Note: the PDK is modified. The flow below ran on ASAP7 with modified .lib files, in which the cells' delays, pin capacitances and power were randomly rescaled. The results are therefore not those of the original ASAP7. The other PDK files (.lef, .gds, wire RC) are unchanged.

`src/rtl/data_mem_arb_pkg.sv`:
```
// Shared types and default widths for the data-memory arbiter.
package data_mem_arb_pkg;

  localparam int DEF_ADDR_W = 16;
  localparam int DEF_DATA_W = 32;

  typedef enum logic {
    OWN_CORE = 1'b0,
    OWN_AUX  = 1'b1
  } owner_e;

  typedef enum logic {
    ARB_OPEN       = 1'b0,
    ARB_LOCKED_AUX = 1'b1
  } lock_state_e;

  typedef struct packed {
    logic   vld;
    owner_e owner;
  } rd_tag_t;

endpackage

```
`src/rtl/data_mem_rd_pipe.sv`:
```
// Owner-tag shift pipeline; a tag pushed in cycle N appears on tag_o in cycle N+RD_LAT.
// No backpressure: the pipeline shifts every cycle.
module data_mem_rd_pipe
  import data_mem_arb_pkg::*;
#(
  parameter int RD_LAT = 1
) (
  input  logic    clk,
  input  logic    rst_n,
  input  rd_tag_t tag_i,
  output rd_tag_t tag_o
);

  rd_tag_t [RD_LAT-1:0] pipe_q;
  rd_tag_t [RD_LAT-1:0] pipe_d;

  always_comb begin
    pipe_d    = pipe_q;
    pipe_d[0] = tag_i;
    for (int i = 1; i < RD_LAT; i++) begin
      pipe_d[i] = pipe_q[i-1];
    end
  end

  always_ff @(posedge clk or negedge rst_n) begin
    if (!rst_n) begin
      pipe_q <= '0;
    end else begin
      pipe_q <= pipe_d;
    end
  end

  assign tag_o = pipe_q[RD_LAT-1];

endmodule

```
`src/rtl/data_mem_arbiter.sv`:
```
// Round-robin core/aux arbiter for a single-port data memory; grant is same-cycle, reads return after RD_LAT.
// Requesters hold until gnt; optional aux bus lock under DATA_MEM_ARB_LOCK_EN.
module data_mem_arbiter
  import data_mem_arb_pkg::*;
#(
  parameter int ADDR_W = DEF_ADDR_W,
  parameter int DATA_W = DEF_DATA_W,
  parameter int RD_LAT = 1
) (
  input  logic              clk,
  input  logic              rst_n,
  input  logic              core_req,
  input  logic              core_we,
  input  logic [ADDR_W-1:0] core_addr,
  input  logic [DATA_W-1:0] core_wdata,
  output logic              core_gnt,
  output logic              core_rvalid,
  output logic [DATA_W-1:0] core_rdata,
  input  logic              aux_req,
  input  logic              aux_we,
  input  logic [ADDR_W-1:0] aux_addr,
  input  logic [DATA_W-1:0] aux_wdata,
  input  logic              aux_lock,
  output logic              aux_gnt,
  output logic              aux_rvalid,
  output logic [DATA_W-1:0] aux_rdata,
  output logic [ADDR_W-1:0] mem_address,
  output logic [DATA_W-1:0] mem_data,
  output logic              mem_wren,
  input  logic [DATA_W-1:0] mem_q
);

  owner_e            last_q, last_d;
  logic [ADDR_W-1:0] addr_q, addr_d;
  logic [DATA_W-1:0] data_q, data_d;
  logic              core_elig;
  logic              lock_exit;
  logic              gnt_core, gnt_aux;
  rd_tag_t           push_tag, ret_tag;

`ifdef DATA_MEM_ARB_LOCK_EN
  lock_state_e lock_q, lock_d;

  always_comb begin
    lock_d    = lock_q;
    lock_exit = 1'b0;
    case (lock_q)
      ARB_OPEN: begin
        if (gnt_aux && aux_lock) lock_d = ARB_LOCKED_AUX;
      end
      ARB_LOCKED_AUX: begin
        if ((gnt_aux && !aux_lock) || (!aux_req && !aux_lock)) begin
          lock_d    = ARB_OPEN;
          lock_exit = 1'b1;
        end
      end
      default: lock_d = ARB_OPEN;
    endcase
  end

  always_ff @(posedge clk or negedge rst_n) begin
    if (!rst_n) begin
      lock_q <= ARB_OPEN;
    end else begin
      lock_q <= lock_d;
    end
  end

  assign core_elig = core_req && (lock_q == ARB_OPEN);
`else
  logic unused_aux_lock;
  assign unused_aux_lock = aux_lock;
  assign lock_exit       = 1'b0;
  assign core_elig       = core_req;
`endif

  // Grants are suppressed while reset is asserted so requesters see gnt=0.
  assign gnt_core = rst_n && core_elig && (!aux_req || last_q == OWN_AUX);
  assign gnt_aux  = rst_n && aux_req && !gnt_core;
  assign core_gnt = gnt_core;
  assign aux_gnt  = gnt_aux;

  always_comb begin
    last_d = last_q;
    addr_d = addr_q;
    data_d = data_q;
    if (gnt_core) begin
      last_d = OWN_CORE;
      addr_d = core_addr;
      data_d = core_wdata;
    end else if (gnt_aux) begin
      last_d = OWN_AUX;
      addr_d = aux_addr;
      data_d = aux_wdata;
    end
    if (lock_exit) last_d = OWN_AUX;
  end

  always_ff @(posedge clk or negedge rst_n) begin
    if (!rst_n) begin
      last_q <= OWN_AUX;
      addr_q <= '0;
      data_q <= '0;
    end else begin
      last_q <= last_d;
      addr_q <= addr_d;
      data_q <= data_d;
    end
  end

  assign mem_address = addr_d;
  assign mem_data    = data_d;
  assign mem_wren    = (gnt_core && core_we) || (gnt_aux && aux_we);

  always_comb begin
    push_tag       = '0;
    push_tag.vld   = (gnt_core && !core_we) || (gnt_aux && !aux_we);
    push_tag.owner = gnt_aux ? OWN_AUX : OWN_CORE;
  end

  data_mem_rd_pipe #(
    .RD_LAT(RD_LAT)
  ) u_rd_pipe (
    .clk  (clk),
    .rst_n(rst_n),
    .tag_i(push_tag),
    .tag_o(ret_tag)
  );

  assign core_rvalid = ret_tag.vld && (ret_tag.owner == OWN_CORE);
  assign aux_rvalid  = ret_tag.vld && (ret_tag.owner == OWN_AUX);
  assign core_rdata  = core_rvalid ? mem_q : '0;
  assign aux_rdata   = aux_rvalid ? mem_q : '0;

endmodule

```
`config.mk`:
```
export PLATFORM = asap7
export DESIGN_NAME = data_mem_arbiter
export DESIGN_NICKNAME = d
export VERILOG_FILES = /design/src/rtl/data_mem_arb_pkg.sv /design/src/rtl/data_mem_rd_pipe.sv /design/src/rtl/data_mem_arbiter.sv
export SDC_FILE = /design/constraint.sdc
export NUM_CORES = 1
export LEC_CHECK = 0
export ABC_AREA = 1
export BUFFER_PORTS_ARGS = -buffer_cell BUFx2_ASAP7_75t_R
export CAP_MARGIN = 20
export CORE_MARGIN = 1.5
export CORE_UTILIZATION = 40
export CORNER = WC
export DETAILED_ROUTE_END_ITERATION = 7
export PLACE_DENSITY = 0.73
export SLEW_MARGIN = 20
export SYNTH_ARGS = -nofsm -noshare
export SYNTH_HDL_FRONTEND = slang
export SYNTH_SLANG_ARGS = --single-unit
export WC_NLDM_LIB_FILES = /design/modified/asap7sc7p5t_AO_RVT_SS_nldm_211120.lib /design/modified/asap7sc7p5t_INVBUF_RVT_SS_nldm_220122.lib /design/modified/asap7sc7p5t_OA_RVT_SS_nldm_211120.lib /design/modified/asap7sc7p5t_SIMPLE_RVT_SS_nldm_211120.lib /design/modified/asap7sc7p5t_SEQ_RVT_SS_nldm_220123.lib
```
`constraint.sdc`:
```
# times in ps, capacitances in fF
create_clock -name clk -period 250 [get_ports clk]
set_input_delay 25 -clock clk [delete_from_list [all_inputs] [get_ports clk]]
set_output_delay 25 -clock clk [all_outputs]
set_load 5 [all_outputs]
```
`asap7_excerpts/config.mk`:
```
# Some lines of asap7/config.mk
# The design's config.mk overrides what is set with ?=.
export DONT_USE_CELLS          = *x1p*_ASAP7* *xp*_ASAP7*
export DONT_USE_CELLS          += SDF* ICG*
export IO_PLACER_H             ?= M4
export IO_PLACER_V             ?= M5
export MIN_ROUTING_LAYER       ?= M2
export MIN_CLK_ROUTING_LAYER   ?= M4
export MAX_ROUTING_LAYER       ?= M7
```
`asap7_excerpts/tech.lef`:
```
# Some lines of asap7/lef/asap7_tech_1x_201209.lef
LAYER M2
  TYPE ROUTING ;
  DIRECTION HORIZONTAL ;
  WIDTH 0.018 ;
  PITCH 0.045 0.036 ;
END M2
LAYER M3
  TYPE ROUTING ;
  DIRECTION VERTICAL ;
  PITCH 0.036 ;
  WIDTH 0.018 ;
END M3
LAYER M4
  TYPE ROUTING ;
  DIRECTION HORIZONTAL ;
  PITCH 0.048 ;
  WIDTH 0.024 ;
END M4
LAYER M5
  TYPE ROUTING ;
  DIRECTION VERTICAL ;
  PITCH 0.048 ;
  WIDTH 0.024 ;
END M5
LAYER M6
  TYPE ROUTING ;
  DIRECTION HORIZONTAL ;
  PITCH 0.064 ;
  WIDTH 0.032 ;
END M6
LAYER M7
  TYPE ROUTING ;
  DIRECTION VERTICAL ;
  PITCH 0.064 ;
  WIDTH 0.032 ;
  TYPE ROUTING ;
  DIRECTION VERTICAL ;
END M7
# Some lines of asap7/lef/asap7sc7p5t_28_R_1x_220121a.lef
SITE asap7sc7p5t
  CLASS CORE ;
  SIZE 0.054 BY 0.270 ;
END asap7sc7p5t
```
`asap7_excerpts/setRC.tcl`:
```
# Some lines of asap7/setRC.tcl
# kohm/um and fF/um, for estimates until the routed wires are extracted.
set_layer_rc -layer M2 -resistance 4.62311E-02 -capacitance 1.84542E-01
set_layer_rc -layer M3 -resistance 3.63251E-02 -capacitance 1.53955E-01
set_layer_rc -layer M4 -resistance 2.03083E-02 -capacitance 1.89434E-01
set_layer_rc -layer M5 -resistance 1.93005E-02 -capacitance 1.71593E-01
set_layer_rc -layer M6 -resistance 1.18619E-02 -capacitance 1.76146E-01
set_layer_rc -layer M7 -resistance 1.25311E-02 -capacitance 1.47030E-01
set_wire_rc -signal -resistance 3.23151E-02 -capacitance 1.73323E-01
set_wire_rc -clock -resistance 5.13971E-02 -capacitance 1.44549E-01
```
`asap7_excerpts/modified/cells.lib`:
```
/* modified .lib: these are not the original PDK's values */
/* An excerpt, not the whole library; the values are the modified ones that the flow read. Cells:
   for some kinds of gate, the type with the most instances after synthesis of run 1. Some cells of
   the worst setup path after layout of run 1 are included. Some of that path's arcs have their
   delay table, with only the index points near the path's slews and loads. Of an arc's conditions,
   only those that set its delay on the path are kept. Further tables are examples, with their first
   few index points only. All files have the units and conditions of the first. Other cells,
   attributes and tables are omitted. */
/* /design/modified/asap7sc7p5t_INVBUF_RVT_SS_nldm_220122.lib (modified) */
library (asap7sc7p5t_INVBUF_RVT_SS_nldm_211120) {
  delay_model : table_lookup;
  capacitive_load_unit (1,ff);
  leakage_power_unit : "1pW";
  time_unit : "1ps";
  voltage_unit : "1V";
  input_threshold_pct_fall : 50;
  input_threshold_pct_rise : 50;
  nom_voltage : 0.63;
  output_threshold_pct_fall : 50;
  output_threshold_pct_rise : 50;
  slew_lower_threshold_pct_fall : 10;
  slew_lower_threshold_pct_rise : 10;
  slew_upper_threshold_pct_fall : 90;
  slew_upper_threshold_pct_rise : 90;
  lu_table_template (delay_template_7x7_x1) {
    variable_1 : input_net_transition;
    variable_2 : total_output_net_capacitance;
  }
  cell (BUFx2_ASAP7_75t_R) {
    area : 0.0729;
    leakage_power () {
      value : 2263.08;
    }
    pin (Y) {
      direction : output;
      function : "A";
    }
    pin (A) {
      direction : input;
      capacitance : 0.440655;
    }
  }
  cell (BUFx3_ASAP7_75t_R) {
    area : 0.08748;
    pin (Y) {
      direction : output;
      function : "A";
      timing () {
        related_pin : "A";
        timing_sense : positive_unate;
        timing_type : combinational;
        cell_fall (delay_template_7x7_x1) {
          index_1 ("10, 20, 40");
          index_2 ("1.44, 2.88, 5.76");
          values ( \
            "21.1456, 23.8548, 28.367", \
            "24.0691, 26.781, 31.3043", \
            "29.6314, 32.3226, 36.863" \
          );
        }
      }
    }
    pin (A) {
      direction : input;
      capacitance : 0.511305;
    }
  }
  cell (INVx1_ASAP7_75t_R) {
    area : 0.04374;
    leakage_power () {
      value : 473.796;
    }
    pin (Y) {
      direction : output;
      function : "!A";
      timing () {
        related_pin : "A";
        timing_sense : negative_unate;
        timing_type : combinational;
        cell_rise (delay_template_7x7_x1) {
          index_1 ("5, 10, 20");
          index_2 ("0.72, 1.44, 2.88");
          values ( \
            "8.94243, 13.161, 21.4908", \
            "10.535, 14.7826, 23.122", \
            "13.689, 18.0259, 26.384" \
          );
        }
      }
    }
    pin (A) {
      direction : input;
      capacitance : 0.457225;
    }
  }
}
/* /design/modified/asap7sc7p5t_OA_RVT_SS_nldm_211120.lib (modified) */
library (asap7sc7p5t_OA_RVT_SS_nldm_211120) {
  lu_table_template (delay_template_7x7_x1) {
    variable_1 : input_net_transition;
    variable_2 : total_output_net_capacitance;
  }
  power_lut_template (power_template_7x7_x1) {
    variable_1 : input_transition_time;
    variable_2 : total_output_net_capacitance;
  }
  cell (OAI21x1_ASAP7_75t_R) {
    area : 0.11664;
    leakage_power () {
      value : 1871.03;
    }
    pin (Y) {
      direction : output;
      function : "(!A1 * !A2) + (!B)";
      timing () {
        related_pin : "B";
        timing_sense : negative_unate;
        timing_type : combinational;
        when : "(!A1 * A2)";
        cell_fall (delay_template_7x7_x1) {
          index_1 ("20, 40");
          index_2 ("1.44, 2.88");
          values ( \
            "16.4822, 21.8415", \
            "21.5013, 27.6511" \
          );
        }
      }
      internal_power () {
        related_pin : "B";
        when : "(!A1 * A2)";
        rise_power (power_template_7x7_x1) {
          index_1 ("5, 10");
          index_2 ("0.72, 1.44");
          values ( \
            "0.179616, 0.181863", \
            "0.176423, 0.178666" \
          );
        }
      }
    }
    pin (A1) {
      direction : input;
      capacitance : 0.863722;
    }
    pin (A2) {
      direction : input;
      capacitance : 0.734468;
    }
    pin (B) {
      direction : input;
      capacitance : 0.98075;
    }
  }
}
/* /design/modified/asap7sc7p5t_SIMPLE_RVT_SS_nldm_211120.lib (modified) */
library (asap7sc7p5t_SIMPLE_RVT_SS_nldm_211120) {
  lu_table_template (delay_template_7x7_x1) {
    variable_1 : input_net_transition;
    variable_2 : total_output_net_capacitance;
  }
  power_lut_template (power_template_7x7_x1) {
    variable_1 : input_transition_time;
    variable_2 : total_output_net_capacitance;
  }
  cell (NAND2x1_ASAP7_75t_R) {
    area : 0.08748;
    leakage_power () {
      value : 591.542;
    }
    pin (Y) {
      direction : output;
      function : "(!A) + (!B)";
      internal_power () {
        related_pin : "B";
        rise_power (power_template_7x7_x1) {
          index_1 ("5, 10, 20");
          index_2 ("0.72, 1.44, 2.88");
          values ( \
            "0.108384, 0.111774, 0.11424", \
            "0.103932, 0.108177, 0.111117", \
            "0.100476, 0.102766, 0.107052" \
          );
        }
      }
    }
    pin (A) {
      direction : input;
      capacitance : 0.702923;
    }
    pin (B) {
      direction : input;
      capacitance : 0.702577;
    }
  }
  cell (NAND3x1_ASAP7_75t_R) {
    area : 0.16038;
    pin (Y) {
      direction : output;
      function : "(!A) + (!B) + (!C)";
      timing () {
        related_pin : "C";
        timing_sense : negative_unate;
        timing_type : combinational;
        cell_rise (delay_template_7x7_x1) {
          index_1 ("40, 80");
          index_2 ("1.44, 2.88");
          values ( \
            "27.428, 34.3072", \
            "37.1947, 45.1827" \
          );
        }
      }
    }
    pin (A) {
      direction : input;
      capacitance : 0.916028;
    }
    pin (B) {
      direction : input;
      capacitance : 0.890044;
    }
    pin (C) {
      direction : input;
      capacitance : 0.850653;
    }
  }
  cell (NOR2x1_ASAP7_75t_R) {
    area : 0.08748;
    leakage_power () {
      value : 1163.18;
    }
    pin (Y) {
      direction : output;
      function : "(!A * !B)";
      timing () {
        related_pin : "A";
        timing_sense : negative_unate;
        timing_type : combinational;
        cell_rise (delay_template_7x7_x1) {
          index_1 ("5, 10");
          index_2 ("0.72, 1.44, 2.88");
          values ( \
            "16.5942, 22.1278, 33.0743", \
            "18.5364, 24.1111, 35.1025" \
          );
        }
      }
    }
    pin (A) {
      direction : input;
      capacitance : 0.817978;
    }
    pin (B) {
      direction : input;
      capacitance : 0.831419;
    }
  }
  cell (OR2x2_ASAP7_75t_R) {
    area : 0.08748;
    leakage_power () {
      value : 2268.58;
    }
    pin (Y) {
      direction : output;
      function : "(A) + (B)";
      timing () {
        related_pin : "A";
        timing_sense : positive_unate;
        timing_type : combinational;
        cell_rise (delay_template_7x7_x1) {
          index_1 ("5, 10");
          index_2 ("1.44, 2.88");
          values ( \
            "23.5892, 28.3874", \
            "25.292, 30.0857" \
          );
        }
      }
    }
    pin (A) {
      direction : input;
      capacitance : 0.482495;
    }
    pin (B) {
      direction : input;
      capacitance : 0.496557;
    }
  }
  cell (TIEHIx1_ASAP7_75t_R) {
    area : 0.04374;
    leakage_power () {
      value : 1.03824;
    }
    pin (H) {
      direction : output;
      function : "1";
    }
  }
}
/* /design/modified/asap7sc7p5t_SEQ_RVT_SS_nldm_220123.lib (modified) */
library (asap7sc7p5t_SEQ_RVT_SS_nldm_220123) {
  lu_table_template (delay_template_7x7) {
    variable_1 : input_net_transition;
    variable_2 : total_output_net_capacitance;
  }
  power_lut_template (passive_power_template_7x1) {
    variable_1 : input_transition_time;
  }
  cell (DFFASRHQNx1_ASAP7_75t_R) {
    area : 0.37908;
    leakage_power () {
      value : 2763.03;
    }
    pin (QN) {
      direction : output;
      function : "IQN";
      timing () {
        related_pin : "CLK";
        timing_sense : non_unate;
        timing_type : rising_edge;
        cell_rise (delay_template_7x7) {
          index_1 ("20, 40");
          index_2 ("1.44, 2.88");
          values ( \
            "80.2122, 92.3445", \
            "86.4419, 98.5716" \
          );
        }
      }
    }
    pin (CLK) {
      direction : input;
      capacitance : 0.338506;
      internal_power () {
        when : "(!D * !RESETN * !SETN * !QN)";
        rise_power (passive_power_template_7x1) {
          index_1 ("5, 10");
          values ( \
            "0.14222, 0.141166" \
          );
        }
      }
    }
    pin (D) {
      direction : input;
      capacitance : 0.411693;
    }
    pin (RESETN) {
      direction : input;
      capacitance : 0.54914;
    }
    pin (SETN) {
      direction : input;
      capacitance : 0.8006;
    }
    ff (IQN,IQNN) {
      clear : "!SETN";
      clocked_on : "CLK";
      next_state : "!D";
      preset : "!RESETN";
    }
  }
}
```
# results with the modified .lib
# After elaboration in Yosys (flattened, before gate mapping)
# Index checks and enable logic that the tools add are counted.
# word_totals
output_inout_bits,117
regBits,51
word_cells,33
inputBits,135
# classes
muxes,9
n_reduce_logical,18
n_bitwise,1
# op_table
op,n
2-to-1 mux 32 bit,4
2-to-1 mux 16 bit,2
logical AND 1 bit,10
logical NOT 1 bit,4
logical OR 1 bit,3
2-to-1 mux 1 bit,3
nonzero test 2 bit,1
inverter 1 bit,1

# Depth between registers and ports, before layout
# Gate-level depths: netlist of run 1.
# logic_depth
ltp_word,7
mapped_depth,7
ltp_nobuf,5

# Modules after synthesis
# Synthesis of run 1 repeated with hierarchy kept, for this count alone.
# unflattened
cells_unflattened,534
area_unflattened_um2,65.858
# by_module_without_submodules
module,instances,cells_per_inst,area_per_inst_um2,seq_area_each_um2
data_mem_arbiter,1,529,64.881,18.575
data_mem_rd_pipe,1,5,0.977,0.758

# Least setup slack after synthesis of run 1
# OpenSTA, ideal clock, no wires.
# synth_timing
path_type,reg2reg
startpoint,register last_q
endpoint,register addr_q[10]
setup_time_ps,41.8
synth_period_minus_slack_ps,257.6
required_time_ps,208.2
path_slack_ps,-7.6
path_buffers,1
stages_incl_launch_ff,6
arrival_ps,215.8
path_cell_list,DFFASRHQNx1 NAND2x1 NAND2x2 INVx4 BUFx12f OAI21x1
# synth_via
elab_chain_cells,6
# synth_lines
element,line,source
"start, declared",data_mem_arbiter.sv:33,"owner_e last_q, last_d;"
"start signal, assigned",data_mem_arbiter.sv:105,last_q <= last_d;
logical OR 1 bit (*),data_mem_arbiter.sv:78,assign gnt_core = rst_n && core_elig && (!aux_req || last_q == OWN_AUX);
logical AND 1 bit (*),data_mem_arbiter.sv:78,
named net core_gnt,data_mem_arbiter.sv:16,"output logic core_gnt,"
logical NOT 1 bit,data_mem_arbiter.sv:79,assign gnt_aux = rst_n && aux_req && !gnt_core;
logical AND 1 bit,data_mem_arbiter.sv:79,
2-to-1 mux 16 bit,data_mem_arbiter.sv:91,end else if (gnt_aux) begin
2-to-1 mux 16 bit (*),data_mem_arbiter.sv:87,if (gnt_core) begin
named net mem_address[10],data_mem_arbiter.sv:27,"output logic [ADDR_W-1:0] mem_address,"
"end signal, assigned",data_mem_arbiter.sv:106,addr_q <= addr_d;
"end, declared",data_mem_arbiter.sv:34,"logic [ADDR_W-1:0] addr_q, addr_d;"
# Mark *: on every way through the listed nets, which the timed path passes. The rest lies on a longest branch.
# A chain may end at the register's enable or synchronous reset.

# Worst setup path after layout of run 1
# layout_timing
startpoint,register last_q
endpoint,output port mem_address[4]
# layout_via
elab_chain_cells,6
# layout_lines
element,line
logical OR 1 bit (*),data_mem_arbiter.sv:78
logical AND 1 bit (*),data_mem_arbiter.sv:78
logical NOT 1 bit,data_mem_arbiter.sv:79
logical AND 1 bit,data_mem_arbiter.sv:79
2-to-1 mux 16 bit,data_mem_arbiter.sv:91
2-to-1 mux 16 bit (*),data_mem_arbiter.sv:87
"end, declared",data_mem_arbiter.sv:27
# Every way passes the cells marked *; elsewhere a longest branch is shown, timed or not.

# Use of the excerpt's cells after synthesis of run 1
# synth_cell_usage
lib_cell,n,total_area_um2
NAND2x1,166,14.522
INVx1,118,5.161
NAND3x1,98,15.717
DFFASRHQNx1,51,19.333
OAI21x1,51,5.949
BUFx2,20,1.458
BUFx3,6,0.525
NOR2x1,1,0.087
OR2x2,1,0.087
TIEHIx1,1,0.044
other types (7),17,2.726
all cells,530,65.610

# Worst setup path after layout of run 1, arc by arc
# With extracted wires. A load is pins plus wire; the timer also models wire resistance, so a delay can differ from the table's value at that load.
# layout_path_start
path_type,reg2out
launch_clock_arrival_ps,62.9
# layout_path_arcs
lib_cell,pins,edges,input_wire_delay_ps,input_transition_ps,load_cap_fF,cell_delay_ps
DFFASRHQNx1,CLK->QN,rise->rise,0.0,29.4,2.00,87.8
NAND2x2,A->Y,rise->fall,0.1,45.1,4.14,18.8
BUFx10,A->Y,fall->fall,0.2,21.6,25.79,34.6
NAND3x1,C->Y,fall->rise,15.5,58.4,1.53,32.3
OAI21x1,B->Y,rise->fall,0.2,34.8,1.67,21.1
BUFx3,A->Y,fall->fall,0.3,23.3,5.19,31.0
# layout_path_end
arrival_ps,305.5
required_time_ps,225.0
path_slack_ps,-80.5

# results with the modified .lib
==> flow_summary_export.csv, run 1 <==
group,metric,value,unit
outcome,status,"complete, but fails checks",
outcome,violations,"setup timing",
pwr,sequentialPowerShare,22.8,%
synth,avgSynthCellArea,0.124,um^2
worst_hold_path,worstHoldPathCells,4,
worst_setup_path,crit_required,225,ps
worst_setup_path,worstSetupEndpointType,"output pin",
worst_setup_path,max_stage_delay,88,ps
grt,gr-total-overflow,0,
worst_setup_path,critical_path_class,"reg2out",
routing,route.m3.wl,987,um
routing,highest_layer,"M5",
clock_tree,clkLatencyLatePin,63,ps
synth,yosys.area_share.simple,46.8,%
routing,postRouteAntennaNets,0,
synth,ys_warn_count,1,
routing,wl_per_cell,2.06,um
pwr,p_int,0.000355,W
timing,worst-slew-pin-transition,109,ps
grt,track_usage,9.48,%
pwr,p_switching,0.000291,W
finish,final_common_cell,"BUFx2",
placed_design,place.gp.congestion,0.557,
routing,drt_iter0_drc,116,
routing,drc,0,
finish,antenna_cells,0,
clock_tree,cts_made_buffers,5,
worst_setup_path,r2r_slack,-24,ps
timing,setup_violations,134,
finish,syn_to_final_growth,70.0,%
finish,seqCellArea,19.3,um^2
worst_setup_path,rr_worst_depth,6,
finish,layout-drive-gt1-share,52.5,%
finish,layout_common_cells,"214 x BUFx2, 131 x NAND2x1, 95 x BUFx3, 85 x NAND3x1, 84 x INVx1",
pwr,vdd_drop_max,2360,uV
routing,dr.pass1.iters,4,
worst_setup_path,critPathLaunchType,"flip-flop",
synth,ys_types,17,
placed_design,dp_hpwl,1440,um
routing,wl,2160,um
worst_setup_path,cp.arrival,305,ps
synth,synth_xor_area_share,0,%
finish,nNetsFinal,1090,
pwr,pwr_density_cell,5800,nW/um^2
floorplan,die_w,15.8,um
clock_tree,clk_path_buf_depth,2,
routing,wl_m4,324,um
pwr,power_leakage,1430,nW
synth,synth_area,65.6,um^2
pwr,pwr-share-comb,62.8,%
clock_tree,numClockSinks,51,
grt,grt_pass1_vias,5814,
floorplan,rows,46,
grt,grt_pass1_wl,3020,um
timing,final.period_utilization,132,%
pwr,p_clk_share,14.3,%
routing,vias_per_cell,5.92,
clock_tree,cts_tree,"done",
timing,finalCriticalPeriod,330,ps
synth,synth_compound_area_share,9.07,%
synth,ys_seq_area_share,29.5,%
routing,vias,6206,
floorplan,die_y,15.8,um
clock_tree,cts-root-buf,"BUFx4",
clock_tree,htree_levels,2,
finish,fill_cells,687,
placed_design,dp_worst_setup_slack,-5.75,ps
timing,max_freq,3.03,GHz
floorplan,die_area,250,um^2
timing,final_hold_viol_count,0,
worst_hold_path,min_path_type,"in2reg",
synth,ys_ff_latch,51,
placed_design,port-buffer-count,250,
grt,grt_start_max_net_pins,45,
synth,syn_inst,530,
floorplan,start_util,41.5,%
floorplan,coreArea,158,um^2
pwr,switching_share,45.0,%
timing,skew,2.93,ps
clock_tree,clk_pin_slew,29,ps
routing,wl_m2,725,um
synth,synth_comb_area_leader,"simple AND/OR/NAND/NOR gates",
finish,multi_input_area,40.4,um^2
timing,slew_headroom,66.0,%
worst_setup_path,slowest_stage,"DFFASRHQNx1",
worst_setup_path,crit_chain,"NAND2x2, BUFx10, NAND3x1, OAI21x1, BUFx3",
timing,finalWorstSetupSlack,-80.5,ps
synth,synth-adder-area-share,0,%
timing,setup_tns,-7872,ps
floorplan,io_pins,252,
timing,rsz0062_at_grt,"true",
timing,slew_violations,0,
worst_setup_path,crit_fanout,24,
flow_run,maxCapViolations,0,
## power by group through the flow
stage               Sequential (W)  Combinational (W)   Clock, W
floorplan                 0.000150           0.000201          0
global placement          0.000150           0.000296          0
detailed placement        0.000150           0.000297          0
CTS                       0.000148           0.000374  0.0000956
global route              0.000149           0.000424  0.0000998
finish                    0.000148           0.000407  0.0000928
## synth_stat cells
master	count	share of area (%)
NAND2x1	166	22
BUFx12f	5	2.0
OAI21x1	51	9.1
NAND2x2	2	0.44
INVx3	1	0.11
BUFx4f	4	0.71
DFFASRHQNx1	51	29
INVx2	1	0.089
TIEHIx1	1	0.067
INVx1	118	7.9
NOR2x1	1	0.13
BUFx2	20	2.2
INVx4	1	0.13
BUFx6f	3	0.67
BUFx3	6	0.80
OR2x2	1	0.13
NAND3x1	98	24
## cell type report
class	instances	share of cell area, %
well taps	92	2.41
tie cells	51	2.00
multi-input cells	319	36.2
flip-flops and latches	51	17.3
clock buffers	8	0.837
inverters	121	5.33
repair buffers	406	35.9
## cell families (layout without fill, tap and decap cells)
group / Yosys count / after routing
other: 1 / 51
buffers and inverters: 159 / 535
AO/OA/AOI/OAI: 51 / 51
flip-flops: 51 / 51
AND/OR/NAND/NOR: 268 / 268
## routing by layer
metal / GRT usage [%] / up-vias
M7: 0 / -
M6: 0 / 0
M5: 3.29 / 0
M4: 5.62 / 97
M3: 17.8 / 435
M2: 19.9 / 3305
M1: - / 2369
## final timing paths
kind | start | to
max in group asynchronous | rst_n | addr_q[2]$_DFF_PN0_
worst max register to register | last_q$_DFFE_PN1P_ | addr_q[4]$_DFF_PN0_
worst min-delay path | core_addr[3] | addr_q[3]$_DFF_PN0_
min in group asynchronous | rst_n | data_q[6]$_DFF_PN0_
worst max-delay path | last_q$_DFFE_PN1P_ | mem_address[4]
worst min register to register | addr_q[12]$_DFF_PN0_ | addr_q[12]$_DFF_PN0_
## per-stage QoR
step	util [%]	cell area, um^2	total power [W]	std cells	hold WS, ps
3_3_place_gp	56.7	89.7	0.000446	926	22.2
4_1_cts	66.8	106	0.000617	1038	0.307
5_1_grt	70.5	112	0.000673	1048	1.18
2_1_floorplan	-	67.9	0.000350	580	-13.6
3_5_place_dp	56.7	89.7	0.000447	926	22.1
6_report	70.5	112	0.000647	1048	3.06
## timing repair
item / CTS / global route
setup buffers: 7 / 19
pin swaps: 12 / 39
hold endpoints to repair: 94 / 1
cloned: 3 / 2
setup endpoints to repair: 117 / 147
hold buffers: 94 / 1
gates resized for setup: 248 / 99
## flip-flops by register name (all words and copies together) (netlist names)
name and count:
data_q 32, addr_q 16, u_rd_pipe.tag_o 2, last_q 1
## critical path: cells and delay by family, from the launching register on
kind | cells | cell delay, ps
and+or+nand+nor | 2 | 51
buffers and inverters | 2 | 66
AOI/OAI and AO/OA | 1 | 21
DFF | 1 | 88
Note: power is estimated with default switching activity, not from simulation.
==> run 2, diff against run 1 <==
ABC_AREA = unset   (was 1)
PLACE_DENSITY = 0.76   (was 0.73)
clock period = 400 ps   (was 250 ps; I/O delays follow)
# results with the modified .lib
==> run 2 against run 1 <==
The run now ends clean; clock skew rose by 0.73 ps; hold slack improved by 9.0 ps; setup slack improved by 89 ps; cell count fell by 29%.
==> flow_summary_export.csv, run 2 <==
group,metric,value,unit
routing,wl,1630,um
finish,final_common_cell,"BUFx2",
synth,ys_seq_area_share,36.5,%
pwr,power_leakage,941,nW
grt,track_usage,8.89,%
flow_run,maxCapViolations,0,
clock_tree,numClockSinks,51,
routing,vias,4720,
synth,yosysTopAreaCellShare,36.5,%
pwr,p_clk_share,16.3,%
synth,syn_inst,362,
clock_tree,cts_tree,"done",
timing,skew,3.66,ps
timing,max_freq,2.56,GHz
clock_tree,cts_made_buffers,5,
routing,drc,0,
routing,postRouteAntennaNets,0,
synth,ys_types,19,
synth,synth_area,53.0,um^2
synth,yosys-top-cells-area,"DFFASRHQNx1 36%, AO31x2 20%, AND3x1 14%",
worst_setup_path,critPathLaunchType,"flip-flop",
finish,final_cells,745,
synth,ys_ff_latch,51,
floorplan,io_pins,252,
synth,dominantRegCellSynth,"DFFASRHQNx1",
routing,vias_per_cell,6.34,
floorplan,coreArea,130,um^2
timing,setup_violations,0,
pwr,switching_share,43.8,%
routing,wl_per_cell,2.18,um
grt,grt_pass1_vias,4634,
synth,synth_top_area_cell,"DFFASRHQNx1",
clock_tree,clk_path_buf_depth,2,
finish,largest_reg_flops,32,
finish,layout-drive-gt1-share,62.9,%
pwr,pwr_density_cell,4330,nW/um^2
grt,grt_start_max_net_pins,52,
routing,drt_iter0_drc,88,
floorplan,die_area,211,um^2
synth,avgSynthCellArea,0.146,um^2
worst_setup_path,crit_required,360,ps
timing,final_hold_viol_count,0,
synth,synth_commonest_cells,"82 x AND3x1, 51 x DFFASRHQNx1, 47 x NAND2x1",
finish,antenna_cells,0,
pwr,vdd_drop_max,1860,uV
synth,synth_most_common_cell,"AND3x1",
outcome,status,"complete, no violations",
clock_tree,clkLatencyLatePin,63,ps
pwr,sequentialPowerShare,28.1,%
worst_setup_path,worstSetupEndpointType,"output pin",
routing,dr.pass1.iters,4,
floorplan,rows,42,
floorplan,start_util,40.8,%
pwr,p_switching,0.000146,W
worst_hold_path,min_path_type,"in2reg",
clock_tree,clk_pin_slew,30,ps
timing,slew_violations,0,
finish,nNetsFinal,795,
synth,async_flop_share,100,%
worst_setup_path,critical_path_class,"reg2out",
timing,slew_headroom,47.1,%
grt,gr-total-overflow,0,
timing,worst-slew-pin-transition,169,ps
floorplan,die_y,14.5,um
pwr,p_int,0.000187,W
worst_setup_path,crit_fanout,10,
timing,setup_tns,0,ps
synth,ys_warn_count,1,
finish,syn_to_final_growth,45.4,%
timing,rsz0062_at_grt,"false",
timing,final.period_utilization,97.8,%
floorplan,die_w,14.5,um
finish,layout_common_cells,"249 x BUFx2, 82 x AND3x1, 51 x DFFASRHQNx1, 51 x TIEHIx1",
clock_tree,htree_levels,2,
placed_design,dp_hpwl,1310,um
timing,finalCriticalPeriod,391,ps
worst_setup_path,cp.arrival,351,ps
placed_design,place.gp.congestion,0.579,
finish,regMostFlops,"data_q",
placed_design,placed_cells,727,
grt,grt_pass1_wl,2420,um
clock_tree,cts-root-buf,"BUFx4",
pwr,pwr-share-comb,55.6,%
placed_design,port-buffer-count,250,
run 2: cell types whose count changed after synthesis, moves of 2 or more:
cell,before,now
AND2x2,0,33
AND3x1,0,82
AO221x1,0,2
AO31x2,0,46
BUFx12f,5,0
BUFx3,6,16
BUFx4f,4,0
BUFx6f,3,0
INVx1,118,8
NAND2x1,166,47
NAND3x1,98,0
OA21x2,0,2
OAI21x1,51,0
OR2x2,1,46
run 2: critical path: stages, from the launching register on:
cell         delay [ps]
DFFASRHQNx1          95
NAND2x2              30
BUFx3                26
BUFx6f               22
AND3x1               34
AO31x2               44
BUFx2                35
run 2: timing repair:
action,4_1_cts,5_1_grt
pin swaps,1,2
endpoints found under the hold margin,29,0
endpoints found under the setup margin,40,40
hold buffers,4,0
resized for setup,1,13
setup buffers,1,4
cloned,0,1
run 2: metrics by stage:
step	instance area (um^2)	hold slack [ps]	power [W]	util (%)	setup slack (ps)
global placement	74.9	64.0	0.000274	57.7	49.0
finish	77.1	12.0	0.000334	59.4	8.70
global route	77.1	8.90	0.000347	59.4	0.132
detailed placement	74.9	64.7	0.000276	57.7	48.1
floorplan	55.2	1.44	0.000225	-	104
CTS	76.2	10.3	0.000332	58.7	5.91
run 2: cell families (layout without fill, tap and decap cells):
group,after synthesis,count (layout),synth area share [%]
other,1,51,0.0825
AOI/OAI and AO/OA,54,54,22.1
DFF,51,51,36.5
buffers and inverters,44,293,6.05
and+or+nand+nor,212,212,35.3
run 2: area by class of cell:
type | count | area, um^2
Sequential cell | 51 | 19.3
Clock inverter | 1 | 0.0875
Fill cell | 681 | 52.7
Clock buffer | 7 | 0.787
Tap cell | 84 | 2.45
Inverter | 8 | 0.350
Multi-Input combinational cell | 266 | 30.5
Tie cell | 51 | 2.23
Timing Repair Buffer | 277 | 21.4
run 2: power by group through the flow:
stage	Clock, W	Combinational (W)	Sequential [W]
finish	0.0000546	0.000186	0.0000938
global route	0.0000589	0.000193	0.0000947
CTS	0.0000561	0.000182	0.0000937
detailed placement	0	0.000180	0.0000952
global placement	0	0.000179	0.0000950
floorplan	0	0.000130	0.0000942
run 2: metal layers:
metal / vias up / routed length (um) / track usage [%]
M1: 1774 / - / -
M2: 2427 / 568 / 18.2
M3: 394 / 672 / 15.7
M4: 121 / 248 / 5.92
M5: 2 / 135 / 4.39
M6: 2 / 0 / 0
M7: - / 0 / 0
run 2: worst paths after layout:
kind | slack [ps] | to | start | depth (start not counted)
hold reg to reg | 97 | last_q$_DFFE_PN1P_ | last_q$_DFFE_PN1P_ | 2
max in group asynchronous | 340 | last_q$_DFFE_PN1P_ | rst_n | 3
setup reg to reg | 114 | data_q[5]$_DFF_PN0_ | last_q$_DFFE_PN1P_ | 5
min in group asynchronous | 13 | data_q[20]$_DFF_PN0_ | rst_n | 3
setup / recovery | 9 | mem_data[31] | last_q$_DFFE_PN1P_ | 6
hold / removal | 12 | data_q[17]$_DFF_PN0_ | core_wdata[17] | 3
